This design was run with a modified .lib file in place of the original IHP SG13G2 PDK's. Gate delays, capacitances and power were changed (see the excerpt below), so these are not the results of the original IHP SG13G2. The PDK's .lef, .gds and wire RC files are unchanged.

`src/rtl/red_operand_feeder_if.sv`:
```
// Operand/result bundle between the operand feeder (master) and the nibble
// reduction datapath (slave).
interface red_operand_feeder_if;
  logic        start;
  logic [15:0] rs_out;
  logic [15:0] rt_out;
  logic        op_valid;
  logic [6:0]  rd_in;
  logic        busy;
  logic        mismatch;
  logic [7:0]  pass_count;
  logic [7:0]  fail_count;
  logic        done;

  modport master (
    input  start, rd_in,
    output rs_out, rt_out, op_valid, busy, mismatch, pass_count, fail_count, done
  );

  modport slave (
    output start, rd_in,
    input  rs_out, rt_out, op_valid, busy, mismatch, pass_count, fail_count, done
  );
endinterface

```
`src/rtl/red_operand_feeder.sv`:
```
// Self-checking operand source for the nibble reduction unit: LFSR operands,
// serial reference sum, rd compare. Optional macro REDFEED_DIRECTED_EN adds
// two directed corner vectors (all-ones, all-zeros) at the start of each run.
module red_operand_feeder #(
  parameter int          NUM_VECTORS = 5,
  parameter logic [31:0] SEED        = 32'hACE1_1234
) (
  input logic                  clk,
  input logic                  rst,
  red_operand_feeder_if.master bus
);

  localparam logic [1:0] IDLE    = 2'd0;
  localparam logic [1:0] DRIVE   = 2'd1;
  localparam logic [1:0] COMPARE = 2'd2;
  localparam logic [1:0] DONE    = 2'd3;

  localparam logic [31:0] SEED_EFF = (SEED == 32'd0) ? 32'h1 : SEED;
  localparam logic [7:0]  LAST_VEC = 8'(NUM_VECTORS - 1);

  logic [1:0]  r_state;
  logic [31:0] r_lfsr;
  logic [15:0] r_rs;
  logic [15:0] r_rt;
  logic [2:0]  r_idx;
  logic [6:0]  r_acc;
  logic [7:0]  r_vec;
  logic [7:0]  r_pass;
  logic [7:0]  r_fail;

  logic [31:0] w_lfsrNext;
  logic [15:0] w_word;
  logic [3:0]  w_nibble;
  logic        w_hit;
  logic [7:0]  w_vecNext;
  logic [31:0] w_startOps;
  logic [31:0] w_nextOps;
  logic [31:0] w_nextLfsr;

  assign w_lfsrNext = {r_lfsr[30:0], r_lfsr[31] ^ r_lfsr[21] ^ r_lfsr[1] ^ r_lfsr[0]};
  assign w_word     = r_idx[2] ? r_rt : r_rs;
  assign w_nibble   = w_word[{r_idx[1:0], 2'b00} +: 4];
  assign w_hit      = (bus.rd_in == r_acc);
  assign w_vecNext  = r_vec + 8'd1;

  // Operand words are {rt, rs}; directed vectors leave the LFSR untouched.
  always_comb begin
    w_startOps = r_lfsr;
    w_nextOps  = w_lfsrNext;
    w_nextLfsr = w_lfsrNext;
`ifdef REDFEED_DIRECTED_EN
    w_startOps = 32'hFFFF_FFFF;
    if (w_vecNext == 8'd1) begin
      w_nextOps  = 32'h0000_0000;
      w_nextLfsr = r_lfsr;
    end else if (w_vecNext == 8'd2) begin
      w_nextOps  = r_lfsr;
      w_nextLfsr = r_lfsr;
    end
`endif
  end

  always_ff @(posedge clk) begin
    if (rst) begin
      r_state <= IDLE;
      r_lfsr  <= SEED_EFF;
      r_rs    <= 16'd0;
      r_rt    <= 16'd0;
      r_idx   <= 3'd0;
      r_acc   <= 7'd0;
      r_vec   <= 8'd0;
      r_pass  <= 8'd0;
      r_fail  <= 8'd0;
    end else begin
      case (r_state)
        IDLE, DONE: begin
          if (bus.start) begin
            r_state      <= DRIVE;
            {r_rt, r_rs} <= w_startOps;
            r_idx        <= 3'd0;
            r_acc        <= 7'd0;
            r_vec        <= 8'd0;
            r_pass       <= 8'd0;
            r_fail       <= 8'd0;
          end
        end
        DRIVE: begin
          r_acc <= r_acc + {3'b000, w_nibble};
          r_idx <= r_idx + 3'd1;
          if (r_idx == 3'd7) r_state <= COMPARE;
        end
        COMPARE: begin
          if (w_hit) begin
            if (r_pass != 8'hFF) r_pass <= r_pass + 8'd1;
          end else begin
            if (r_fail != 8'hFF) r_fail <= r_fail + 8'd1;
          end
          if (r_vec == LAST_VEC) begin
            r_state <= DONE;
          end else begin
            r_state      <= DRIVE;
            {r_rt, r_rs} <= w_nextOps;
            r_lfsr       <= w_nextLfsr;
            r_vec        <= w_vecNext;
            r_idx        <= 3'd0;
            r_acc        <= 7'd0;
          end
        end
        default: r_state <= IDLE;
      endcase
    end
  end

  assign bus.rs_out     = r_rs;
  assign bus.rt_out     = r_rt;
  assign bus.op_valid   = (r_state == DRIVE) || (r_state == COMPARE);
  assign bus.busy       = (r_state == DRIVE) || (r_state == COMPARE);
  assign bus.done       = (r_state == DONE);
  assign bus.mismatch   = (r_state == COMPARE) && !w_hit;
  assign bus.pass_count = r_pass;
  assign bus.fail_count = r_fail;

endmodule

```
`src/flat_wrapper.sv`:
```
// flat-port wrapper written by rule: the top's interface ports become plain ports
module red_operand_feeder_flat 
#(
  parameter int          NUM_VECTORS = 5,
  parameter logic [31:0] SEED        = 32'hACE1_1234
)
  (clk, rst, bus_start, bus_rd_in, bus_rs_out, bus_rt_out, bus_op_valid, bus_busy, bus_mismatch, bus_pass_count, bus_fail_count, bus_done);
  red_operand_feeder_if bus_i ();
  input logic clk;
  input logic rst;
  input wire logic [$bits(bus_i.start)-1:0] bus_start;
  input wire logic [$bits(bus_i.rd_in)-1:0] bus_rd_in;
  output wire logic [$bits(bus_i.rs_out)-1:0] bus_rs_out;
  output wire logic [$bits(bus_i.rt_out)-1:0] bus_rt_out;
  output wire logic [$bits(bus_i.op_valid)-1:0] bus_op_valid;
  output wire logic [$bits(bus_i.busy)-1:0] bus_busy;
  output wire logic [$bits(bus_i.mismatch)-1:0] bus_mismatch;
  output wire logic [$bits(bus_i.pass_count)-1:0] bus_pass_count;
  output wire logic [$bits(bus_i.fail_count)-1:0] bus_fail_count;
  output wire logic [$bits(bus_i.done)-1:0] bus_done;
  assign bus_i.start = bus_start;
  assign bus_i.rd_in = bus_rd_in;
  assign bus_rs_out = bus_i.rs_out;
  assign bus_rt_out = bus_i.rt_out;
  assign bus_op_valid = bus_i.op_valid;
  assign bus_busy = bus_i.busy;
  assign bus_mismatch = bus_i.mismatch;
  assign bus_pass_count = bus_i.pass_count;
  assign bus_fail_count = bus_i.fail_count;
  assign bus_done = bus_i.done;
  red_operand_feeder #(.NUM_VECTORS(NUM_VECTORS), .SEED(SEED)) u_core (.clk(clk), .rst(rst), .bus(bus_i));
endmodule
```
`config.mk`:
```
export PLATFORM = ihp-sg13g2
export DESIGN_NAME = red_operand_feeder_flat
export DESIGN_NICKNAME = d
export VERILOG_FILES = /design/src/rtl/red_operand_feeder_if.sv /design/src/rtl/red_operand_feeder.sv /design/src/flat_wrapper.sv
export SDC_FILE = /design/constraint.sdc
export NUM_CORES = 1
export LEC_CHECK = 0
export BUFFER_PORTS_ARGS = -buffer_cell sg13g2_buf_2
export CAP_MARGIN = 20
export CORE_MARGIN = 20
export CORE_UTILIZATION = 53
export CTS_CLUSTER_SIZE = 8
export DETAILED_ROUTE_END_ITERATION = 8
export GPL_ROUTABILITY_DRIVEN = 0
export GPL_TIMING_DRIVEN = 0
export LIB_FILES = /design/modified/sg13g2_stdcell_typ_1p20V_25C.lib
export PLACE_DENSITY = 0.83
export REMOVE_ABC_BUFFERS = 1
export SKIP_LAST_GASP = 1
export SLEW_MARGIN = 20
export SYNTH_ARGS = -nofsm -noshare
export SYNTH_HDL_FRONTEND = slang
export SYNTH_SLANG_ARGS = --single-unit
```
`constraint.sdc`:
```
create_clock -name clk -period 1.5 [get_ports clk]
set_input_delay 0.075 -clock clk [delete_from_list [all_inputs] [get_ports clk]]
set_output_delay 0.075 -clock clk [all_outputs]
set_load 0.01 [all_outputs]
```
`ihp-sg13g2_excerpts/config.mk`:
```
# Some lines of ihp-sg13g2/config.mk
# A value set with ?= is a default, which the design's own settings replace.
export DONT_USE_CELLS += \
sg13g2_lgcp_1 \
sg13g2_sighold \
sg13g2_slgcp_1 \
sg13g2_dfrbp_2
export IO_PLACER_V ?= Metal2
export IO_PLACER_H ?= Metal3
export MIN_ROUTING_LAYER    ?= Metal2
export MAX_ROUTING_LAYER    ?= Metal5
```
`ihp-sg13g2_excerpts/tech.lef`:
```
# Some lines of ihp-sg13g2/lef/sg13g2_tech.lef
LAYER Metal2
  TYPE ROUTING ;
  DIRECTION VERTICAL ;
  PITCH 0.48 ;
  WIDTH 0.20 ;
END Metal2
LAYER Metal3
  TYPE ROUTING ;
  DIRECTION HORIZONTAL ;
  PITCH 0.42 ;
  WIDTH 0.20 ;
END Metal3
LAYER Metal4
  TYPE ROUTING ;
  DIRECTION VERTICAL ;
  PITCH 0.48 ;
  WIDTH 0.20 ;
END Metal4
LAYER Metal5
  TYPE ROUTING ;
  DIRECTION HORIZONTAL ;
  PITCH 0.42 ;
  WIDTH 0.20 ;
END Metal5
# Some lines of ihp-sg13g2/lef/sg13g2_stdcell.lef
SITE CoreSite
  CLASS CORE ;
  SIZE 0.48 BY 3.78 ;
END CoreSite
```
`ihp-sg13g2_excerpts/setRC.tcl`:
```
# Some lines of ihp-sg13g2/setRC.tcl
# kohm/um and pF/um, for estimates until the routed wires are extracted.
set_layer_rc -layer Metal2 -resistance 2.53519E-03 -capacitance 1.69121E-04
set_layer_rc -layer Metal3 -resistance 1.54329E-03 -capacitance 1.82832E-04
set_layer_rc -layer Metal4 -resistance 6.31424E-04 -capacitance 1.66454E-04
set_layer_rc -layer Metal5 -resistance 6.84051E-04 -capacitance 8.57431E-05
set_wire_rc -signal -resistance 2.07259E-03 -capacitance 1.73072E-04
set_wire_rc -clock -resistance 2.48603E-03 -capacitance 1.44812E-04
```
`ihp-sg13g2_excerpts/modified/cells.lib`:
```
/* Modified .lib (not the original IHP SG13G2 values) */
/* An excerpt, not the whole library; the values are the modified ones that the flow read. It holds,
   for a selection of cell families, the type with the most instances after synthesis (run 1). Some
   cells of the worst setup path after synthesis (run 1) are included. Some of that path's arcs have
   their delay table, with only the index points near the path's slews and loads. Of an arc's
   conditions, only those that set its delay on the path are kept. Further tables are examples, with
   their first few index points only. Other cells, attributes and tables are omitted. */
/* /design/modified/sg13g2_stdcell_typ_1p20V_25C.lib (modified) */
library (sg13g2_stdcell_typ_1p20V_25C) {
  delay_model : table_lookup;
  capacitive_load_unit (1,pf);
  leakage_power_unit : "1pW";
  time_unit : "1ns";
  voltage_unit : "1V";
  nom_voltage : 1.2;
  power_lut_template (POWER_7x7ds1) {
    variable_1 : input_transition_time;
    variable_2 : total_output_net_capacitance;
  }
  lu_table_template (TIMING_DELAY_7x7ds1) {
    variable_1 : input_net_transition;
    variable_2 : total_output_net_capacitance;
  }
  power_lut_template (passive_POWER_7x1ds1) {
    variable_1 : input_transition_time;
  }
  cell (sg13g2_a21oi_1) {
    area : 9.072;
    cell_leakage_power : 92.7264;
    pin (Y) {
      direction : "output";
      function : "!((A1*A2)+B1)";
      max_capacitance : 0.3;
    }
    pin (A1) {
      direction : "input";
      capacitance : 0.00277281;
      rise_capacitance : 0.00274705;
      fall_capacitance : 0.00279857;
    }
    pin (A2) {
      direction : "input";
      capacitance : 0.00280553;
      rise_capacitance : 0.00284815;
      fall_capacitance : 0.00276291;
    }
    pin (B1) {
      direction : "input";
      capacitance : 0.00264803;
      rise_capacitance : 0.0027129;
      fall_capacitance : 0.00258317;
    }
  }
  cell (sg13g2_a221oi_1) {
    area : 14.5152;
    pin (Y) {
      direction : "output";
      function : "!((A1*A2)+(B1*B2)+C1)";
      max_capacitance : 0.3;
      timing () {
        related_pin : "A2";
        timing_sense : negative_unate;
        timing_type : combinational;
        when : "(A1 * B1 * !B2 * !C1)";
        cell_rise (TIMING_DELAY_7x7ds1) {
          index_1 ("0.0186, 0.0966");
          index_2 ("0.001, 0.0234, 0.039");
          values ( \
            "0.0877795, 0.235526, 0.337077", \
            "0.110177, 0.258854, 0.360558" \
          );
        }
      }
    }
    pin (A1) {
      direction : "input";
      capacitance : 0.00272923;
      rise_capacitance : 0.00270595;
      fall_capacitance : 0.0027525;
    }
    pin (A2) {
      direction : "input";
      capacitance : 0.00276227;
      rise_capacitance : 0.0028067;
      fall_capacitance : 0.00271785;
    }
    pin (B1) {
      direction : "input";
      capacitance : 0.00269057;
      rise_capacitance : 0.00268291;
      fall_capacitance : 0.00269822;
    }
    pin (B2) {
      direction : "input";
      capacitance : 0.00277894;
      rise_capacitance : 0.00283843;
      fall_capacitance : 0.00271946;
    }
    pin (C1) {
      direction : "input";
      capacitance : 0.00262743;
      rise_capacitance : 0.0026987;
      fall_capacitance : 0.00255616;
    }
  }
  cell (sg13g2_and2_1) {
    area : 9.072;
    cell_leakage_power : 112.84;
    pin (X) {
      direction : "output";
      function : "(A*B)";
      max_capacitance : 0.3;
      timing () {
        related_pin : "A";
        timing_sense : positive_unate;
        timing_type : combinational;
        cell_rise (TIMING_DELAY_7x7ds1) {
          index_1 ("0.0186, 0.0966");
          index_2 ("0.001, 0.0234, 0.039");
          values ( \
            "0.0669605, 0.136433, 0.180573", \
            "0.0994721, 0.169927, 0.213991" \
          );
        }
      }
    }
    pin (A) {
      direction : "input";
      capacitance : 0.00330533;
      rise_capacitance : 0.00330768;
      fall_capacitance : 0.00330296;
    }
    pin (B) {
      direction : "input";
      capacitance : 0.00329696;
      rise_capacitance : 0.00336635;
      fall_capacitance : 0.00322756;
    }
  }
  cell (sg13g2_buf_1) {
    area : 7.2576;
    cell_leakage_power : 79.4282;
    pin (X) {
      direction : "output";
      function : "A";
      max_capacitance : 0.3;
    }
    pin (A) {
      direction : "input";
      capacitance : 0.00219549;
      rise_capacitance : 0.00222395;
      fall_capacitance : 0.00216703;
    }
  }
  cell (sg13g2_buf_16) {
    area : 45.36;
    pin (X) {
      direction : "output";
      function : "A";
      max_capacitance : 4.8;
      timing () {
        related_pin : "A";
        timing_sense : positive_unate;
        timing_type : combinational;
        cell_rise (TIMING_DELAY_7x7ds1) {
          index_1 ("0.0186, 0.0966");
          index_2 ("0.001, 0.3744, 0.624");
          values ( \
            "0.0537308, 0.124744, 0.167043", \
            "0.0898656, 0.162025, 0.204234" \
          );
        }
      }
    }
    pin (A) {
      direction : "input";
      capacitance : 0.0165384;
      rise_capacitance : 0.0168157;
      fall_capacitance : 0.0162611;
    }
  }
  cell (sg13g2_dfrbpq_1) {
    area : 48.9888;
    cell_leakage_power : 362.466;
    pin (Q) {
      direction : "output";
      function : "IQ";
      max_capacitance : 0.3;
      timing () {
        related_pin : "CLK";
        timing_sense : non_unate;
        timing_type : rising_edge;
        cell_rise (TIMING_DELAY_7x7ds1) {
          index_1 ("0.0186, 0.0966");
          index_2 ("0.001, 0.0234");
          values ( \
            "0.142244, 0.201616", \
            "0.176434, 0.236329" \
          );
        }
      }
    }
    pin (CLK) {
      direction : "input";
      capacitance : 0.00310204;
      rise_capacitance : 0.00332567;
      fall_capacitance : 0.00284114;
      internal_power () {
        rise_power (passive_POWER_7x1ds1) {
          index_1 ("0.0186, 0.0966, 0.174");
          values ( \
            "0.0206575, 0.0199351, 0.0199845" \
          );
        }
      }
    }
    pin (D) {
      direction : "input";
      capacitance : 0.00158997;
      rise_capacitance : 0.00157867;
      fall_capacitance : 0.00160129;
    }
    pin (RESET_B) {
      direction : "input";
      capacitance : 0.00569706;
      rise_capacitance : 0.00570818;
      fall_capacitance : 0.00568779;
    }
    ff (IQ,IQN) {
      clear : "RESET_B'";
      clocked_on : "CLK";
      next_state : "D";
    }
  }
  cell (sg13g2_inv_1) {
    area : 5.4432;
    cell_leakage_power : 54.8128;
    pin (Y) {
      direction : "output";
      function : "!(A)";
      max_capacitance : 0.3;
      timing () {
        related_pin : "A";
        timing_sense : negative_unate;
        timing_type : combinational;
        cell_rise (TIMING_DELAY_7x7ds1) {
          index_1 ("0.0186, 0.0966, 0.174");
          index_2 ("0.001, 0.0234");
          values ( \
            "0.0141896, 0.0585789", \
            "0.027485, 0.0878915", \
            "0.0341269, 0.111111" \
          );
        }
      }
    }
    pin (A) {
      direction : "input";
      capacitance : 0.00283878;
      rise_capacitance : 0.00289001;
      fall_capacitance : 0.00278755;
    }
  }
  cell (sg13g2_mux2_1) {
    area : 18.144;
    cell_leakage_power : 211.852;
    pin (X) {
      direction : "output";
      function : "(!S*A0)+(S*A1)";
      max_capacitance : 0.3;
    }
    pin (A0) {
      direction : "input";
      capacitance : 0.00322544;
      rise_capacitance : 0.00327469;
      fall_capacitance : 0.00317617;
    }
    pin (A1) {
      direction : "input";
      capacitance : 0.00334615;
      rise_capacitance : 0.0033952;
      fall_capacitance : 0.00329709;
    }
    pin (S) {
      direction : "input";
      capacitance : 0.00585836;
      rise_capacitance : 0.00591204;
      fall_capacitance : 0.00580467;
    }
  }
  cell (sg13g2_mux4_1) {
    area : 38.1024;
    pin (X) {
      direction : "output";
      function : "(A0*(!S0*!S1))+(A1*(S0*!S1))+(A2*(!S0*S1))+(A3*(S0*S1))";
      max_capacitance : 0.3;
      timing () {
        related_pin : "A3";
        timing_sense : positive_unate;
        timing_type : combinational;
        cell_fall (TIMING_DELAY_7x7ds1) {
          index_1 ("0.0186, 0.0966, 0.174");
          index_2 ("0.001, 0.0234, 0.039");
          values ( \
            "0.166497, 0.245013, 0.283853", \
            "0.196161, 0.274541, 0.313631", \
            "0.220332, 0.299241, 0.338156" \
          );
        }
      }
    }
    pin (A0) {
      direction : "input";
      capacitance : 0.00322758;
      rise_capacitance : 0.00327802;
      fall_capacitance : 0.00317715;
    }
    pin (A1) {
      direction : "input";
      capacitance : 0.0032013;
      rise_capacitance : 0.00324864;
      fall_capacitance : 0.00315397;
    }
    pin (A2) {
      direction : "input";
      capacitance : 0.00322602;
      rise_capacitance : 0.00327445;
      fall_capacitance : 0.00317759;
    }
    pin (A3) {
      direction : "input";
      capacitance : 0.00329766;
      rise_capacitance : 0.00334473;
      fall_capacitance : 0.00325058;
    }
    pin (S0) {
      direction : "input";
      capacitance : 0.00956858;
      rise_capacitance : 0.0114036;
      fall_capacitance : 0.0077336;
    }
    pin (S1) {
      direction : "input";
      capacitance : 0.00582094;
      rise_capacitance : 0.00588503;
      fall_capacitance : 0.00575685;
    }
  }
  cell (sg13g2_nand2_1) {
    area : 7.2576;
    cell_leakage_power : 83.683;
    pin (Y) {
      direction : "output";
      function : "!(A*B)";
      max_capacitance : 0.3;
      internal_power () {
        related_pin : "B";
        rise_power (POWER_7x7ds1) {
          index_1 ("0.0186, 0.0966, 0.174");
          index_2 ("0.001, 0.0234, 0.039");
          values ( \
            "0.00264705, 0.00284726, 0.00281376", \
            "0.00244003, 0.00266253, 0.00266958", \
            "0.00259791, 0.00257885, 0.0026292" \
          );
        }
      }
    }
    pin (A) {
      direction : "input";
      capacitance : 0.00354969;
      rise_capacitance : 0.003601;
      fall_capacitance : 0.00349839;
    }
    pin (B) {
      direction : "input";
      capacitance : 0.00366309;
      rise_capacitance : 0.00380812;
      fall_capacitance : 0.00351805;
    }
  }
  cell (sg13g2_nand3b_1) {
    area : 12.7008;
    pin (Y) {
      direction : "output";
      function : "!(!A_N*B*C)";
      max_capacitance : 0.3;
      timing () {
        related_pin : "A_N";
        timing_sense : positive_unate;
        timing_type : combinational;
        cell_rise (TIMING_DELAY_7x7ds1) {
          index_1 ("0.0966, 0.174");
          index_2 ("0.001, 0.0234");
          values ( \
            "0.0848131, 0.147429", \
            "0.1052, 0.16824" \
          );
        }
      }
    }
    pin (A_N) {
      direction : "input";
      capacitance : 0.00273375;
      rise_capacitance : 0.0027706;
      fall_capacitance : 0.00269689;
    }
    pin (B) {
      direction : "input";
      capacitance : 0.0036569;
      rise_capacitance : 0.00378691;
      fall_capacitance : 0.00352688;
    }
    pin (C) {
      direction : "input";
      capacitance : 0.0036775;
      rise_capacitance : 0.00382671;
      fall_capacitance : 0.00352829;
    }
  }
  cell (sg13g2_nor2_1) {
    area : 7.2576;
    cell_leakage_power : 62.1926;
    pin (Y) {
      direction : "output";
      function : "!(A+B)";
      max_capacitance : 0.3;
      internal_power () {
        related_pin : "B";
        rise_power (POWER_7x7ds1) {
          index_1 ("0.0186, 0.0966");
          index_2 ("0.001, 0.0234, 0.039");
          values ( \
            "0.00229732, 0.00272701, 0.00272959", \
            "0.00221153, 0.00246651, 0.00250304" \
          );
        }
      }
    }
    pin (A) {
      direction : "input";
      capacitance : 0.00304068;
      rise_capacitance : 0.00301218;
      fall_capacitance : 0.00306918;
    }
    pin (B) {
      direction : "input";
      capacitance : 0.00291906;
      rise_capacitance : 0.00299277;
      fall_capacitance : 0.00284534;
    }
  }
  cell (sg13g2_nor3_2) {
    area : 16.3296;
    pin (Y) {
      direction : "output";
      function : "!(A+B+C)";
      max_capacitance : 0.6;
      timing () {
        related_pin : "A";
        timing_sense : negative_unate;
        timing_type : combinational;
        cell_rise (TIMING_DELAY_7x7ds1) {
          index_1 ("0.0186, 0.0966");
          index_2 ("0.001, 0.0468");
          values ( \
            "0.0802935, 0.31569", \
            "0.109124, 0.347152" \
          );
        }
      }
    }
    pin (A) {
      direction : "input";
      capacitance : 0.00575969;
      rise_capacitance : 0.00569391;
      fall_capacitance : 0.00582547;
    }
    pin (B) {
      direction : "input";
      capacitance : 0.0057518;
      rise_capacitance : 0.00575015;
      fall_capacitance : 0.00575344;
    }
    pin (C) {
      direction : "input";
      capacitance : 0.00557185;
      rise_capacitance : 0.00574315;
      fall_capacitance : 0.00540054;
    }
  }
  cell (sg13g2_nor4_2) {
    area : 21.7728;
    pin (Y) {
      direction : "output";
      function : "!(A+B+C+D)";
      max_capacitance : 0.6;
      timing () {
        related_pin : "B";
        timing_sense : negative_unate;
        timing_type : combinational;
        cell_fall (TIMING_DELAY_7x7ds1) {
          index_1 ("0.174, 0.3294");
          index_2 ("0.001, 0.0468, 0.078");
          values ( \
            "0.0910776, 0.19283, 0.241962", \
            "0.120794, 0.25794, 0.319379" \
          );
        }
      }
    }
    pin (A) {
      direction : "input";
      capacitance : 0.00575888;
      rise_capacitance : 0.00569235;
      fall_capacitance : 0.0058254;
    }
    pin (B) {
      direction : "input";
      capacitance : 0.00571716;
      rise_capacitance : 0.00569981;
      fall_capacitance : 0.0057345;
    }
    pin (C) {
      direction : "input";
      capacitance : 0.00567206;
      rise_capacitance : 0.00570015;
      fall_capacitance : 0.00564397;
    }
    pin (D) {
      direction : "input";
      capacitance : 0.00553397;
      rise_capacitance : 0.00571868;
      fall_capacitance : 0.00534926;
    }
  }
  cell (sg13g2_o21ai_1) {
    area : 9.072;
    cell_leakage_power : 135.505;
    pin (Y) {
      direction : "output";
      function : "!((A1+A2)*B1)";
      max_capacitance : 0.3;
      timing () {
        related_pin : "A1";
        timing_sense : negative_unate;
        timing_type : combinational;
        cell_rise (TIMING_DELAY_7x7ds1) {
          index_1 ("0.0186, 0.0966, 0.174");
          index_2 ("0.001, 0.0234, 0.039");
          values ( \
            "0.0501311, 0.16772, 0.248238", \
            "0.0715112, 0.192024, 0.272754", \
            "0.085413, 0.212824, 0.293849" \
          );
        }
      }
    }
    pin (A1) {
      direction : "input";
      capacitance : 0.00370871;
      rise_capacitance : 0.0038106;
      fall_capacitance : 0.00360681;
    }
    pin (A2) {
      direction : "input";
      capacitance : 0.00367466;
      rise_capacitance : 0.00388029;
      fall_capacitance : 0.00346903;
    }
    pin (B1) {
      direction : "input";
      capacitance : 0.00353059;
      rise_capacitance : 0.00362958;
      fall_capacitance : 0.0034316;
    }
  }
  cell (sg13g2_or2_1) {
    area : 9.072;
    cell_leakage_power : 85.0223;
    pin (X) {
      direction : "output";
      function : "(A+B)";
      max_capacitance : 0.3;
      timing () {
        related_pin : "A";
        timing_sense : positive_unate;
        timing_type : combinational;
        cell_rise (TIMING_DELAY_7x7ds1) {
          index_1 ("0.0186, 0.0966, 0.174");
          index_2 ("0.001, 0.0234");
          values ( \
            "0.0484754, 0.105213", \
            "0.0804361, 0.137624", \
            "0.101047, 0.158983" \
          );
        }
      }
    }
    pin (A) {
      direction : "input";
      capacitance : 0.0033575;
      rise_capacitance : 0.00334465;
      fall_capacitance : 0.00337034;
    }
    pin (B) {
      direction : "input";
      capacitance : 0.00312408;
      rise_capacitance : 0.00319459;
      fall_capacitance : 0.00305357;
    }
  }
  cell (sg13g2_tiehi) {
    area : 7.2576;
    cell_leakage_power : 47.0335;
    pin (L_HI) {
      direction : "output";
      function : "1";
    }
  }
  cell (sg13g2_xor2_1) {
    area : 14.5152;
    cell_leakage_power : 140.461;
    pin (X) {
      direction : "output";
      function : "(A^B)";
      max_capacitance : 0.3;
      timing () {
        related_pin : "A";
        timing_sense : non_unate;
        timing_type : combinational;
        cell_rise (TIMING_DELAY_7x7ds1) {
          index_1 ("0.0186, 0.0966, 0.174");
          index_2 ("0.001, 0.0234");
          values ( \
            "0.0446319, 0.144907", \
            "0.0663781, 0.170063", \
            "0.079686, 0.191239" \
          );
        }
      }
    }
    pin (A) {
      direction : "input";
      capacitance : 0.00804338;
      rise_capacitance : 0.00813911;
      fall_capacitance : 0.00794763;
    }
    pin (B) {
      direction : "input";
      capacitance : 0.00718985;
      rise_capacitance : 0.00730348;
      fall_capacitance : 0.00707623;
    }
  }
}
```
# results with the modified .lib
* Cells and area after synthesis (run 1), for the excerpt's cell types
** Cells by type
- dfrbpq_1 :: number 100, area 4898.9 um^2
- nor2_1 :: number 72, area 522.5 um^2
- nand2_1 :: number 53, area 384.7 um^2
- and2_1 :: number 41, area 372.0 um^2
- a21oi_1 :: number 39, area 353.8 um^2
- a221oi_1 :: number 34, area 493.5 um^2
- buf_1 :: number 33, area 239.5 um^2
- mux2_1 :: number 19, area 344.7 um^2
- xor2_1 :: number 15, area 217.7 um^2
- o21ai_1 :: number 15, area 136.1 um^2
- or2_1 :: number 14, area 127.0 um^2
- inv_1 :: number 11, area 59.9 um^2
- mux4_1 :: number 7, area 266.7 um^2
- nand3b_1 :: number 5, area 63.5 um^2
- nor3_2 :: number 4, area 65.3 um^2
- nor4_2 :: number 2, area 43.5 um^2
- buf_16 :: number 1, area 45.4 um^2
- tiehi :: number 1, area 7.3 um^2
- types not in the excerpt (18) :: number 130, area 1438.6 um^2
- total :: number 596, area 10080.6 um^2

* Slew, load and delay along the worst setup path after synthesis (run 1)
Ideal clock, no wire load.
** Start of the path
- Path type :: register to register
- Launch clock arrival :: 0.0000 ns
** Arc by arc
- dfrbpq_1 :: pins CLK to Q, transitions rise to rise, slew at the input 0.0000 ns, fanout 2, output load 0.0227 pF, arc delay 0.1915 ns, output arrival 0.1915 ns
- buf_16 :: pins A to X, transitions rise to rise, slew at the input 0.0915 ns, fanout 10, output load 0.0477 pF, arc delay 0.0965 ns, output arrival 0.2880 ns
- mux2_1 :: pins S to X, transitions rise to fall, slew at the input 0.0278 ns, fanout 1, output load 0.0032 pF, arc delay 0.1447 ns, output arrival 0.4328 ns
- mux4_1 :: pins A3 to X, transitions fall to fall, slew at the input 0.0356 ns, fanout 6, output load 0.0180 pF, arc delay 0.2324 ns, output arrival 0.6651 ns
- a221oi_1 :: pins A2 to Y, transitions fall to rise, slew at the input 0.0817 ns, fanout 3, output load 0.0149 pF, arc delay 0.1983 ns, output arrival 0.8634 ns
- nor4_2 :: pins B to Y, transitions rise to fall, slew at the input 0.1874 ns, fanout 1, output load 0.0058 pF, arc delay 0.1047 ns, output arrival 0.9681 ns
- nor3_2 :: pins A to Y, transitions fall to rise, slew at the input 0.0666 ns, fanout 4, output load 0.0121 pF, arc delay 0.1555 ns, output arrival 1.1236 ns
- nand3b_1 :: pins A_N to Y, transitions rise to rise, slew at the input 0.1342 ns, fanout 1, output load 0.0038 pF, arc delay 0.1026 ns, output arrival 1.2262 ns
- nand3_1 :: pins B to Y, transitions rise to fall, slew at the input 0.0405 ns, fanout 1, output load 0.0016 pF, arc delay 0.0617 ns, output arrival 1.2879 ns
** At the end point
- Arrival :: 1.2879 ns
- Data required time :: 1.3862 ns
- Setup slack :: 0.0982 ns

# results with the modified .lib
==> results of run 1 <==
placed cells by master, fill, tap and decap left out, drive strengths merged:
master,synthesis,layout
or4,2,2
nor2,73,73
mux4,7,7
and4,3,3
a221oi,34,34
or3,2,2
a21oi,39,39
xor2,15,15
nand4,8,8
tiehi,1,100
nor4,5,5
mux2,23,23
a21o,4,4
or2,14,14
xnor2,10,10
dfrbpq,100,100
a22oi,5,5
nand2,53,53
nand3,15,15
nor2b,9,9
o21ai,15,15
buf,52,170
and3,3,3
dlygate4sd3,0,1
nand3b,5,5
nor3,41,41
inv,11,11
and2,41,41
nand2b,6,6
worst max path at each step:
stage,slack (ns),from,cells after the start,to
after CTS,-0.005,u_core.r_idx[2],9,u_core.r_acc[4]
after global routing,-0.02,u_core.r_idx[1],9,u_core.r_acc[4]
after floorplan,-0.99,u_core.r_state[1],5,u_core.r_lfsr[12]
after detailed placement,-0.42,u_core.r_idx[0],8,u_core.r_acc[4]
after global placement,-2.20,u_core.r_state[1],5,u_core.r_lfsr[2]
final,0.03,u_core.r_idx[1],9,u_core.r_acc[4]
registers in the layout, indices dropped and copies added, names as in the netlist:
| signal | count |
|---|---|
| u_core.r_acc | 7 |
| u_core.bus.rt_out | 16 |
| u_core.bus.pass_count | 8 |
| u_core.bus.fail_count | 8 |
| u_core.r_idx | 3 |
| u_core.r_lfsr | 32 |
| u_core.r_state | 2 |
| u_core.bus.rs_out | 16 |
| u_core.r_vec | 8 |
logic make-up after synthesis:
group,share of synthesized area (%)
other,0.07200
DFF,48.60
and+or+nand+nor,24.33
xor gates and xnor gates,3.600
buffers and inverters,5.742
muxes,6.858
AOI/OAI and AO/OA,10.80
where the power goes:
part	total, mW	switching (mW)	internal [mW]
clock network	2.19	0.737	1.45
registers	7.06	0.0876	6.97
logic	0.843	0.413	0.430
total	10.1	1.24	8.85
timing repair:
action                                 4_1_cts  5_1_grt
gates resized for setup                     32       21
setup buffers                                6       13
hold buffers                                 1        0
setup endpoints to repair                   74       57
endpoints found under the hold margin        1        0
pin swaps                                    5       10
worst max-delay path: stages, from the launching register on:
cell      delay (ns)
dfrbpq_1        0.23
buf_8           0.13
mux4_1          0.18
mux2_2          0.17
nor3_2          0.17
buf_1           0.11
or3_1           0.07
a21oi_2         0.07
mux2_1          0.14
nand3_1         0.07
area by class of cell:
cell class / count / area share (%)
timing repair buffer: 142 / 10.86
multi-input combinational: 432 / 37.92
inverter: 11 / 0.4903
clock buffer: 29 / 4.636
sequential: 100 / 40.15
tie: 100 / 5.944
through the flow:
step,setup slack [ns],std cells,hold slack [ns],setup TNS (ns)
6_report,0.02926,814,0.04611,0
5_1_grt,-0.02234,814,0.03863,-0.09572
4_1_cts,-0.005064,801,0.03779,-0.006430
3_5_place_dp,-0.4244,767,0.2647,-13.92
3_3_place_gp,-2.203,704,0.2569,-123.51
2_1_floorplan,-0.9910,643,0.1197,-42.85
per-layer routing:
metal   part of all wire (%)  GRT usage, %  vias up
Metal1                     -             -     2494
Metal2                    53         24.12     2242
Metal3                    40         12.93      216
Metal4                   6.4        0.5486        2
Metal5                 0.038             0        -
==> summary.txt, run 1 <==
Min path
  – Hold Crit Class: in2reg
  – WHS Path Cells: 3
  – Worst Min Path Start: rst
  – Hold worst-path end: u_core.r_lfsr[11]

Drt
  – WL/cell: approximately 26 um
  – Vias per cell: 6.086
  – Wire length on Metal4: 1371 um
  – 1st-iter DRT viols: 422
  – Pre-antenna DRT Iters: 4
  – Vias: between 4,000 and 5,000
  – WL Metal2: 11,330 um
  – Final WL: 21,300 um
  – Final ANT Viol Nets: 0
  – Length of routed Metal3 wiring: between 8000 and 9000 um
  – DR DRC count: 0

Die
  – Die height: roughly 180 um
  – Die ar.: 31,650 um2
  – FP Rows: 35
  – N_taps: 0
  – Initial core utilization: a little under three fifths
  – I/O pins: 62
  – CORE AREA: 18,160 um2
  – Die width: 177.9 um

Timing
  – Final setup vio count: 0
  – Pins over their fanout limit: 1
  – Unrepaired setup endpoints after global routing: yes
  – Fin crit share: 98.05%
  – Worst slew pin tran: ~0.27 ns
  – Final Hold Viols: 0
  – Slew HR: 89.12%
  – Min cycle time layout: 1.471 ns
  – Max Slew Vio Count: 0
  – Layout Skew: between 0.007 and 0.008 ns
  – Fmax: 679.9 MHz

Synth
  – Post-synth top area cell: dfrbpq_1
  – Ys flop type: dfrbpq_1
  – Post-synth top area share: 48.60%
  – Synth cell types: 36
  – Synthesized area: roughly 10,000 um2
  – Most frequent cell after synthesis: dfrbpq_1
  – Synth Warn #: 1
  – Synth Instances: 596
  – Synth top cells by count: 100 x dfrbpq_1, 72 x nor2_1, 53 x nand2_1
  – Top cells by area, synth: dfrbpq_1 49%, nor2_1 5.2%, a221oi_1 4.9%, nand2_1 3.8%, and2_1 3.7%
  – Seq/Total Area, Yosys: 48.60%
  – Flops & latches, synth: 100
  – Synthesized area per cell: 16.91 um2

Cells and area
  – Multi-input combinational cell area: roughly 4600 um2
  – Fin util: roughly 67%
  – P&R area growth vs syn: 21.13%
  – Design area: 12,210 um2
  – Filler Cell Count: 851
  – Seq. cell area: 4903 um2
  – Final layout net count: ~810
  – Antenna Diode Count: 0
  – Share of cells above drive strength 1: approximately 17%

Critical path
  – CP Data Arrival Time: 1.68 ns
  – Crit path capture type: flip-flop
  – Critical R2R Capture: u_core.r_acc[4]
  – Reg2reg path depth: 9
  – Critical path required time: 1.71 ns
  – Worst-path fanout max: 8
  – CP startpoint kind: flip-flop
  – RR Startpoint: u_core.r_idx[1]
  – Crit Path Category: reg2reg
  – FF-to-FF setup slack: 0.03 ns

Run status
  – Failing checks: fanout limit
  – Status: finished, violations left

Flow run
  – Max-cap viol count: 0

Global route
  – Initial antenna violation count: 0
  – Largest net degree at the start of global routing: 17
  – Global-route wire length before repair: 32,610 um
  – Total gr overflow: 0
  – Vias in the first global route: just under 5,000
  – Total track usage: 9.051%

Clocking
  – Clk slew on worst S/H paths: 0.04 ns
  – Clock Path Buffers: 2
  – CTS tree: done
  – Htree depth: 4
  – Total CTS buffers: 17
  – CTS sink cnt: 100
  – CTS root buf: buf_4
  – Worst-skew pair later-pin latency: about 0.32 ns

Placement
  – Port bufs: 61
  – DP HPWL: 16,150 um
  – Dpl cell area: 11,290 um2

Pwr
  – Leakage power: 356.2 nW
  – Power per cell area: 826.0 nW/um2
  – Pwr Total: 10.09 mW
  – Maximum vdd drop: 14.71 mV
No activity file was read; power rests on OpenSTA's default activity.
==> run 2, diff against run 1 <==
--- a/config.mk
+++ b/config.mk
@@ -5,16 +5,17 @@
 export SDC_FILE = /design/constraint.sdc
 export NUM_CORES = 1
 export LEC_CHECK = 0
+export ABC_AREA = 1
 export BUFFER_PORTS_ARGS = -buffer_cell sg13g2_buf_2
 export CAP_MARGIN = 20
 export CORE_MARGIN = 20
-export CORE_UTILIZATION = 53
+export CORE_UTILIZATION = 59
 export CTS_CLUSTER_SIZE = 8
 export DETAILED_ROUTE_END_ITERATION = 8
 export GPL_ROUTABILITY_DRIVEN = 0
 export GPL_TIMING_DRIVEN = 0
 export LIB_FILES = /design/modified/sg13g2_stdcell_typ_1p20V_25C.lib
-export PLACE_DENSITY = 0.83
+export PLACE_DENSITY = 0.87
 export REMOVE_ABC_BUFFERS = 1
 export SKIP_LAST_GASP = 1
 export SLEW_MARGIN = 20
==> constraint.sdc (replaced) <==
create_clock -name clk -period 1.6 [get_ports clk]
set_input_delay 0.08 -clock clk [delete_from_list [all_inputs] [get_ports clk]]
set_output_delay 0.08 -clock clk [all_outputs]
set_load 0.01 [all_outputs]
# results with the modified .lib
==> run 2 against run 1 <==
Effect of this change:
- the flow still finishes with violations (fanout limit)
- non-clock buffer count decreased by 21
- hold slack worse by 0.023 ns
- flip-flop and latch count unchanged
- first-iteration DRC count down 8.1%
- sequential share of layout area grew 1.7 points
- total power rose by 5.8%
- final cell count increased by 7.0%
- critical endpoint is now u_core.r_acc[6]
- largest cell class unchanged
==> summary.txt, run 2 <==
Run status
  – Status: finished, violations left
  – Failing checks: fanout limit

Die
  – I/O pins: 62
  – Die width: about 170 um
  – CORE AREA: 15,990 um2
  – N_taps: 0
  – Initial core utilization: between 60% and 70%
  – Die height: 168.6 um
  – FP Rows: 33
  – Die ar.: approximately 28,000 um2

Drt
  – Final WL: slightly above 20,000 um
  – Vias per cell: 5.830
  – Pre-antenna DRT Iters: 4
  – Final ANT Viol Nets: 0
  – WL/cell: 23.19 um
  – 1st-iter DRT viols: 388
  – DR DRC count: 0
  – Vias: 5,078

Placement
  – Port bufs: 61
  – DP HPWL: 15,930 um

Pwr
  – Psw: 1.669 mW
  – Pwr Total: 10.67 mW
  – Maximum vdd drop: roughly 11 mV
  – Gate power share: 13.1%
  – Clk pwr share: 19.0%
  – Leakage power: 267.9 nW
  – Power per cell area: roughly 900 nW/um2
  – Sequential power share: 67.9%
  – Switching part of the total power: 15.64%
  – Internal power: 9.003 mW

Critical path
  – Sequence of cells on the critical path: buf_8 > inv_8 > buf_1 > nor2_2 > nor3_1 > a21oi_1 > nor2b_2 > xnor2_1 > nand2_2 > a21oi_2 > nand2_2 > o21ai_1 > nor2b_2
  – CP delay by family, top: simple AND/OR/NAND/NOR gates
  – Max incr delay on CP: between 0.2 and 0.25 ns
  – Worst Path Buf+Inv: 3
  – Critical Path Start: u_core.r_idx[2]
  – Critical path required time: 1.81 ns
  – Crit Path Category: reg2reg
  – RR Startpoint: u_core.r_idx[2]
  – Slowest CP cell: dfrbpq_1
  – CP startpoint kind: flip-flop
  – Crit path capture type: flip-flop
  – CP Data Arrival Time: 1.76 ns
  – Worst-path fanout max: 8

Synth
  – Top cells by area, synth: dfrbpq_1 50%, a21oi_1 13%, o21ai_1 6.4%, nand2_1 5.9%, inv_1 4.0%
  – Flops & latches, synth: 100
  – Seq/Total Area, Yosys: roughly half
  – Synth Warn #: 1
  – Synthesized area: 9760 um2
  – Post-synth top area cell: dfrbpq_1
  – Synth top cells by count: 138 x a21oi_1, 100 x dfrbpq_1, 79 x nand2_1
  – Ys flop type: dfrbpq_1
  – Synthesized area per cell: 14.81 um2
  – Most frequent cell after synthesis: a21oi_1
  – Post-synth top area share: 50.20%
  – Synth cell types: 31
  – Synth Instances: 659

Timing
  – Pins over their fanout limit: 1
  – Final setup vio count: 0
  – Final Hold Viols: 0
  – Fin crit share: 97.23%
  – Max Slew Vio Count: 0
  – Total negative slack: 0 ns
  – Worst slew pin tran: 0.2481 ns
  – Unrepaired setup endpoints after global routing: yes
  – Fmax: 642.8 MHz
  – Layout Skew: 0.004026 ns
  – Slew HR: 90.10%
  – Min cycle time layout: 1.556 ns

Global route
  – Initial antenna violation count: 0
  – Total track usage: 9.802%
  – Vias in the first global route: 4,911
  – Total gr overflow: 0
  – Global-route wire length before repair: 32,110 um
  – Largest net degree at the start of global routing: 17

Clocking
  – Clk slew on worst S/H paths: 0.04 ns
  – Clock Path Buffers: 2
  – Post-CTS Hold Buffers: 0
  – CTS root buf: buf_4
  – Worst-skew pair later-pin latency: 0.32 ns
  – Htree depth: 4
  – CTS sink cnt: 100
  – Total CTS buffers: 17
  – CTS tree: done

Cells and area
  – Share of cells above drive strength 1: 17.11%
  – Antenna Diode Count: 0
  – Most common cell after layout, fill and taps aside: a21oi_1
  – Fin util: between 70% and 80%
  – Final layout net count: 871
  – Reg with most FFs: u_core.r_lfsr
  – P&R area growth vs syn: 20.15%
  – Commonest non-fill, non-tap cells in the layout: 138 x a21oi_1, 100 x tiehi, 98 x dfrbpq_1
  – Max reg flops: 32
  – Filler Cell Count: 706

Min path
  – Hold Crit Class: in2reg
  – Worst Min Path Start: rst

Flow run
  – Max-cap viol count: 0
==> run 2: changes by cell type after synthesis, sizes merged, moves of 8 or more <==
cell	change
a21oi	+104
buf	-15
nor2b	+21
nand2	+37
nor3	-28
inv	+68
and2	-41
o21ai	+54
a221oi	-32
or2	-14
mux2	-23
nand4	-8
nor2	-20
==> run 2: timing repair <==
item / in CTS / in global routing
endpoints found under the setup margin: 46 / 20
pin swaps: 3 / 4
resized for setup: 19 / 9
setup buffers: 2 / 2
==> run 2: cell families (layout without fill, tap and decap cells) <==
group / Yosys count / in the layout / synth area share, %
AOI/OAI and AO/OA: 216 / 216 / 20.52
xor gates and xnor gates: 12 / 12 / 1.785
buffers and inverters: 116 / 229 / 8.886
DFF: 100 / 100 / 50.20
other: 1 / 100 / 0.07436
and+or+nand+nor: 214 / 214 / 18.54
==> run 2: through the flow <==
step / worst slack [ns] / hold WS, ns / instance area [um2] / cells
after floorplan: -0.5721 / 0.1247 / 10080 / 721
after global placement: -1.525 / 0.2529 / 10630 / 782
after detailed placement: -0.3857 / 0.2610 / 11060 / 841
after CTS: 0.01172 / 0.02455 / 11690 / 870
after global routing: -0.02725 / 0.01822 / 11730 / 871
final: 0.04434 / 0.02360 / 11730 / 871
==> run 2: worst paths after layout <==
path | end | slack, ns | cells after the start
setup / recovery | u_core.r_acc[6] | 0.04 | 13
hold reg to reg | u_core.bus.fail_count[7] | 0.27 | 2
setup reg to reg | u_core.r_acc[6] | 0.04 | 13
hold / removal | u_core.r_lfsr[8] | 0.02 | 3
==> run 2: worst register-to-register path, delay by kind of cell, from the launching register on <==
| family | cells | stage delay, ns |
|---|---|---|
| compound gates | 3 | 0.21 |
| flops | 1 | 0.24 |
| buf+inv | 3 | 0.29 |
| xor+xnor | 1 | 0.12 |
| simple gates | 6 | 0.58 |
==> run 2: routing by layer <==
| layer | vias to the layer above | routed length [um] | GRT usage, % |
|---|---|---|---|
| Metal5 | - | 25 | 0 |
| Metal4 | 3 | 1482 | 0.1285 |
| Metal3 | 239 | 8154 | 13.76 |
| Metal2 | 2281 | 10530 | 26.96 |
| Metal1 | 2555 | - | - |
==> run 2: cell type report <==
type / count / area [um2] / area share (%)
flip-flops and latches: 100 / 4903 / 41.81
multi-input cells: 442 / 3990 / 34.02
repair buffers: 121 / 1076 / 9.175
inverters: 79 / 466.3 / 3.976
tie cells: 100 / 725.8 / 6.189
clock buffers: 29 / 566.1 / 4.827
==> run 2: power by group through the flow <==
stage	Combinational, mW	Sequential, mW	Clock [mW]
2_1_floorplan	0.741	7.28	0
3_3_place_gp	1.16	7.29	0
3_5_place_dp	1.32	7.31	0
4_1_cts	1.37	7.24	2.05
5_1_grt	1.52	7.27	2.15
6_report	1.40	7.24	2.03
==> run 3, diff against run 2 <==
--- a/config.mk
+++ b/config.mk
@@ -8,7 +8,6 @@
 export ABC_AREA = 1
 export BUFFER_PORTS_ARGS = -buffer_cell sg13g2_buf_2
 export CAP_MARGIN = 20
-export CORE_MARGIN = 20
 export CORE_UTILIZATION = 59
 export CTS_CLUSTER_SIZE = 8
 export DETAILED_ROUTE_END_ITERATION = 8
# results with the modified .lib
==> run 3 against run 2 <==
Effect of this change:
- the run still ends with fanout limit unresolved
- fmax rose by 6.0%
- largest cell class unchanged
- clock power barely moved
- via count fell by 4.0%
- count of clock-buffer cells in the layout did not move
- clock skew rose by 0.0018 ns
- non-clock buffer count rose by 1
- critical path type unchanged
- combinational power fell by 4%
- hold slack improved by 0.035 ns
- register-to-register slack improved by 0.09 ns
- total power fell by 0.37%
- worst setup slack improved by 0.088 ns
- sequential share of layout area rose by 0.15 points
==> summary.txt, run 3 (synthesis gave the netlist of run 2 again) <==
Run status
  – Status: finished, violations left
  – Failing checks: fanout limit

Pwr
  – Clk pwr share: roughly a fifth
  – Switching part of the total power: 15.52%
  – Psw: 1.650 mW
  – Internal power: 8.981 mW
  – Power per cell area: ~900 nW/um2
  – Gate power share: 12.7%
  – Sequential power share: 68.2%
  – Maximum vdd drop: ~11 mV
  – Leakage power: approximately 270 nW

Cells and area
  – Commonest non-fill, non-tap cells in the layout: 138 x a21oi_1, 100 x dfrbpq_1, 100 x tiehi
  – Filler Cell Count: about 730
  – Design area: around 12,000 um2
  – Post-Layout Cell Count: 872
  – P&R area growth vs syn: 19.63%
  – Max reg flops: 32
  – Antenna Diode Count: 0
  – Share of cells above drive strength 1: approximately 17%
  – Final layout net count: 872
  – Reg with most FFs: u_core.r_lfsr
  – Most common cell after layout, fill and taps aside: a21oi_1

Drt
  – Wire length on Metal4: 1142 um
  – Final ANT Viol Nets: 0
  – Vias per cell: 5.589
  – WL/cell: 22.43 um
  – Final WL: 19,560 um
  – WL Metal2: 10,500 um
  – DR DRC count: 0
  – Pre-antenna DRT Iters: 5
  – Vias: around 4,900
  – 1st-iter DRT viols: approximately 300
  – Length of routed Metal3 wiring: 7907 um

Clocking
  – Clock Path Buffers: 2
  – Worst-skew pair later-pin latency: 0.33 ns
  – Htree depth: 4
  – CTS sink cnt: 100
  – Total CTS buffers: 17
  – Clk slew on worst S/H paths: 0.04 ns
  – CTS tree: done
  – CTS root buf: buf_4
  – Post-CTS Hold Buffers: 0

Global route
  – Total gr overflow: 0
  – Largest net degree at the start of global routing: 17
  – Initial antenna violation count: 0
  – Global-route wire length before repair: 31,050 um
  – Vias in the first global route: 4,786
  – Total track usage: 10.20%

Min path
  – WHS Path Cells: 4
  – Hold Crit Class: in2reg

Critical path
  – Levels on crit path: 13
  – CP Data Arrival Time: 1.69 ns
  – Worst Path Buf+Inv: 3
  – Reg2reg path depth: 13
  – Sequence of cells on the critical path: buf_4 > inv_8 > buf_2 > nor2_2 > nor3_1 > a21oi_1 > nor2b_2 > xnor2_1 > nand2_2 > a21oi_2 > nand2_2 > o21ai_1 > nor2b_2
  – Slowest CP cell: dfrbpq_1
  – Worst-path fanout max: 8
  – Crit path capture type: flip-flop
  – Critical path required time: 1.82 ns
  – Max incr delay on CP: 0.17 ns
  – Crit Path Category: reg2reg
  – CP delay by family, top: simple AND/OR/NAND/NOR gates
  – CP startpoint kind: flip-flop

Die
  – I/O pins: 62
  – FP Rows: 33
  – CORE AREA: 15,990 um2
  – Die ar.: 26,770 um2
  – Die height: 163.6 um
  – Initial core utilization: 61.05%
  – N_taps: 0
  – Die width: about 160 um

Flow run
  – Max-cap viol count: 0

Timing
  – Fmax: 681.4 MHz
  – Max Slew Vio Count: 0
  – Pins over their fanout limit: 1
  – Min cycle time layout: 1.468 ns
  – Fin crit share: 91.73%
  – Layout Skew: 0.005776 ns
  – Final Hold Viols: 0
  – Final setup vio count: 0
  – Worst slew pin tran: 0.2510 ns
  – Slew HR: approximately 90%

Placement
  – Dpl cell area: 11,050 um2
  – Port bufs: 61
  – Total placed cells including tap cells: 840
  – DP HPWL: 15,230 um
run 3: cell count changes in the layout (fill, tap and decap cells not counted), sizes merged:
| cell | before | now |
|---|---|---|
| buf | 150 | 151 |
run 3: final timing paths:
check                           start                        to  slack [ns]
max                   u_core.r_idx[2]           u_core.r_acc[6]        0.13
min                               rst          u_core.r_lfsr[5]        0.06
max reg2reg           u_core.r_idx[2]           u_core.r_acc[6]        0.13
min reg2reg  u_core.bus.fail_count[7]  u_core.bus.fail_count[7]        0.27
run 3: per-layer routing:
layer   global-route usage, %  share of wire (%)
Metal5                      0              0.051
Metal2                  27.40                 54
Metal4                 0.5308                5.8
Metal3                  14.40                 40
run 3: worst register-to-register path, stage delays in order (launching register included):
cell      delay, ns
dfrbpq_1       0.17
buf_4          0.13
inv_8          0.02
buf_2          0.11
nor2_2         0.07
nor3_1         0.06
a21oi_1        0.06
nor2b_2        0.17
xnor2_1        0.14
nand2_2        0.08
a21oi_2        0.09
nand2_2        0.06
o21ai_1        0.07
nor2b_2        0.12
run 3: cell type report:
type | instances | area, um2 | area share [%]
tie | 100 | 725.8 | 6.216
inverter | 79 | 464.5 | 3.978
multi-input combinational | 442 | 3986 | 34.14
sequential | 100 | 4899 | 41.96
clock buffer | 29 | 566.1 | 4.848
timing repair buffer | 122 | 1034 | 8.858
run 3: stage by stage:
step	power (mW)	hold slack (ns)	setup TNS [ns]	setup WS [ns]	utilization, %
floorplan	8.024	0.1247	-26.20	-0.5721	-
global placement	8.455	0.2531	-78.59	-1.539	66.49
detailed placement	8.607	0.2597	-1.405	-0.07911	69.12
CTS	10.61	0.05478	0	0.01193	72.74
global route	10.92	0.03980	-0.001566	-0.001566	73.03
finish	10.63	0.05850	0	0.1324	73.03
run 3: power groups by stage:
stage          logic, mW  registers, mW  clock network (mW)
3_3_place_gp        1.16           7.30                   0
6_report            1.35           7.25                2.03
2_1_floorplan      0.741           7.28                   0
3_5_place_dp        1.29           7.32                   0
5_1_grt             1.50           7.28                2.15
4_1_cts             1.31           7.25                2.05
run 3: timing repair:
item | 4_1_cts | 5_1_grt
endpoints found under the setup margin | 25 | 37
setup buffers | 0 | 5
cloned | 0 | 0
resized for setup | 7 | 10
pin swaps | 0 | 3
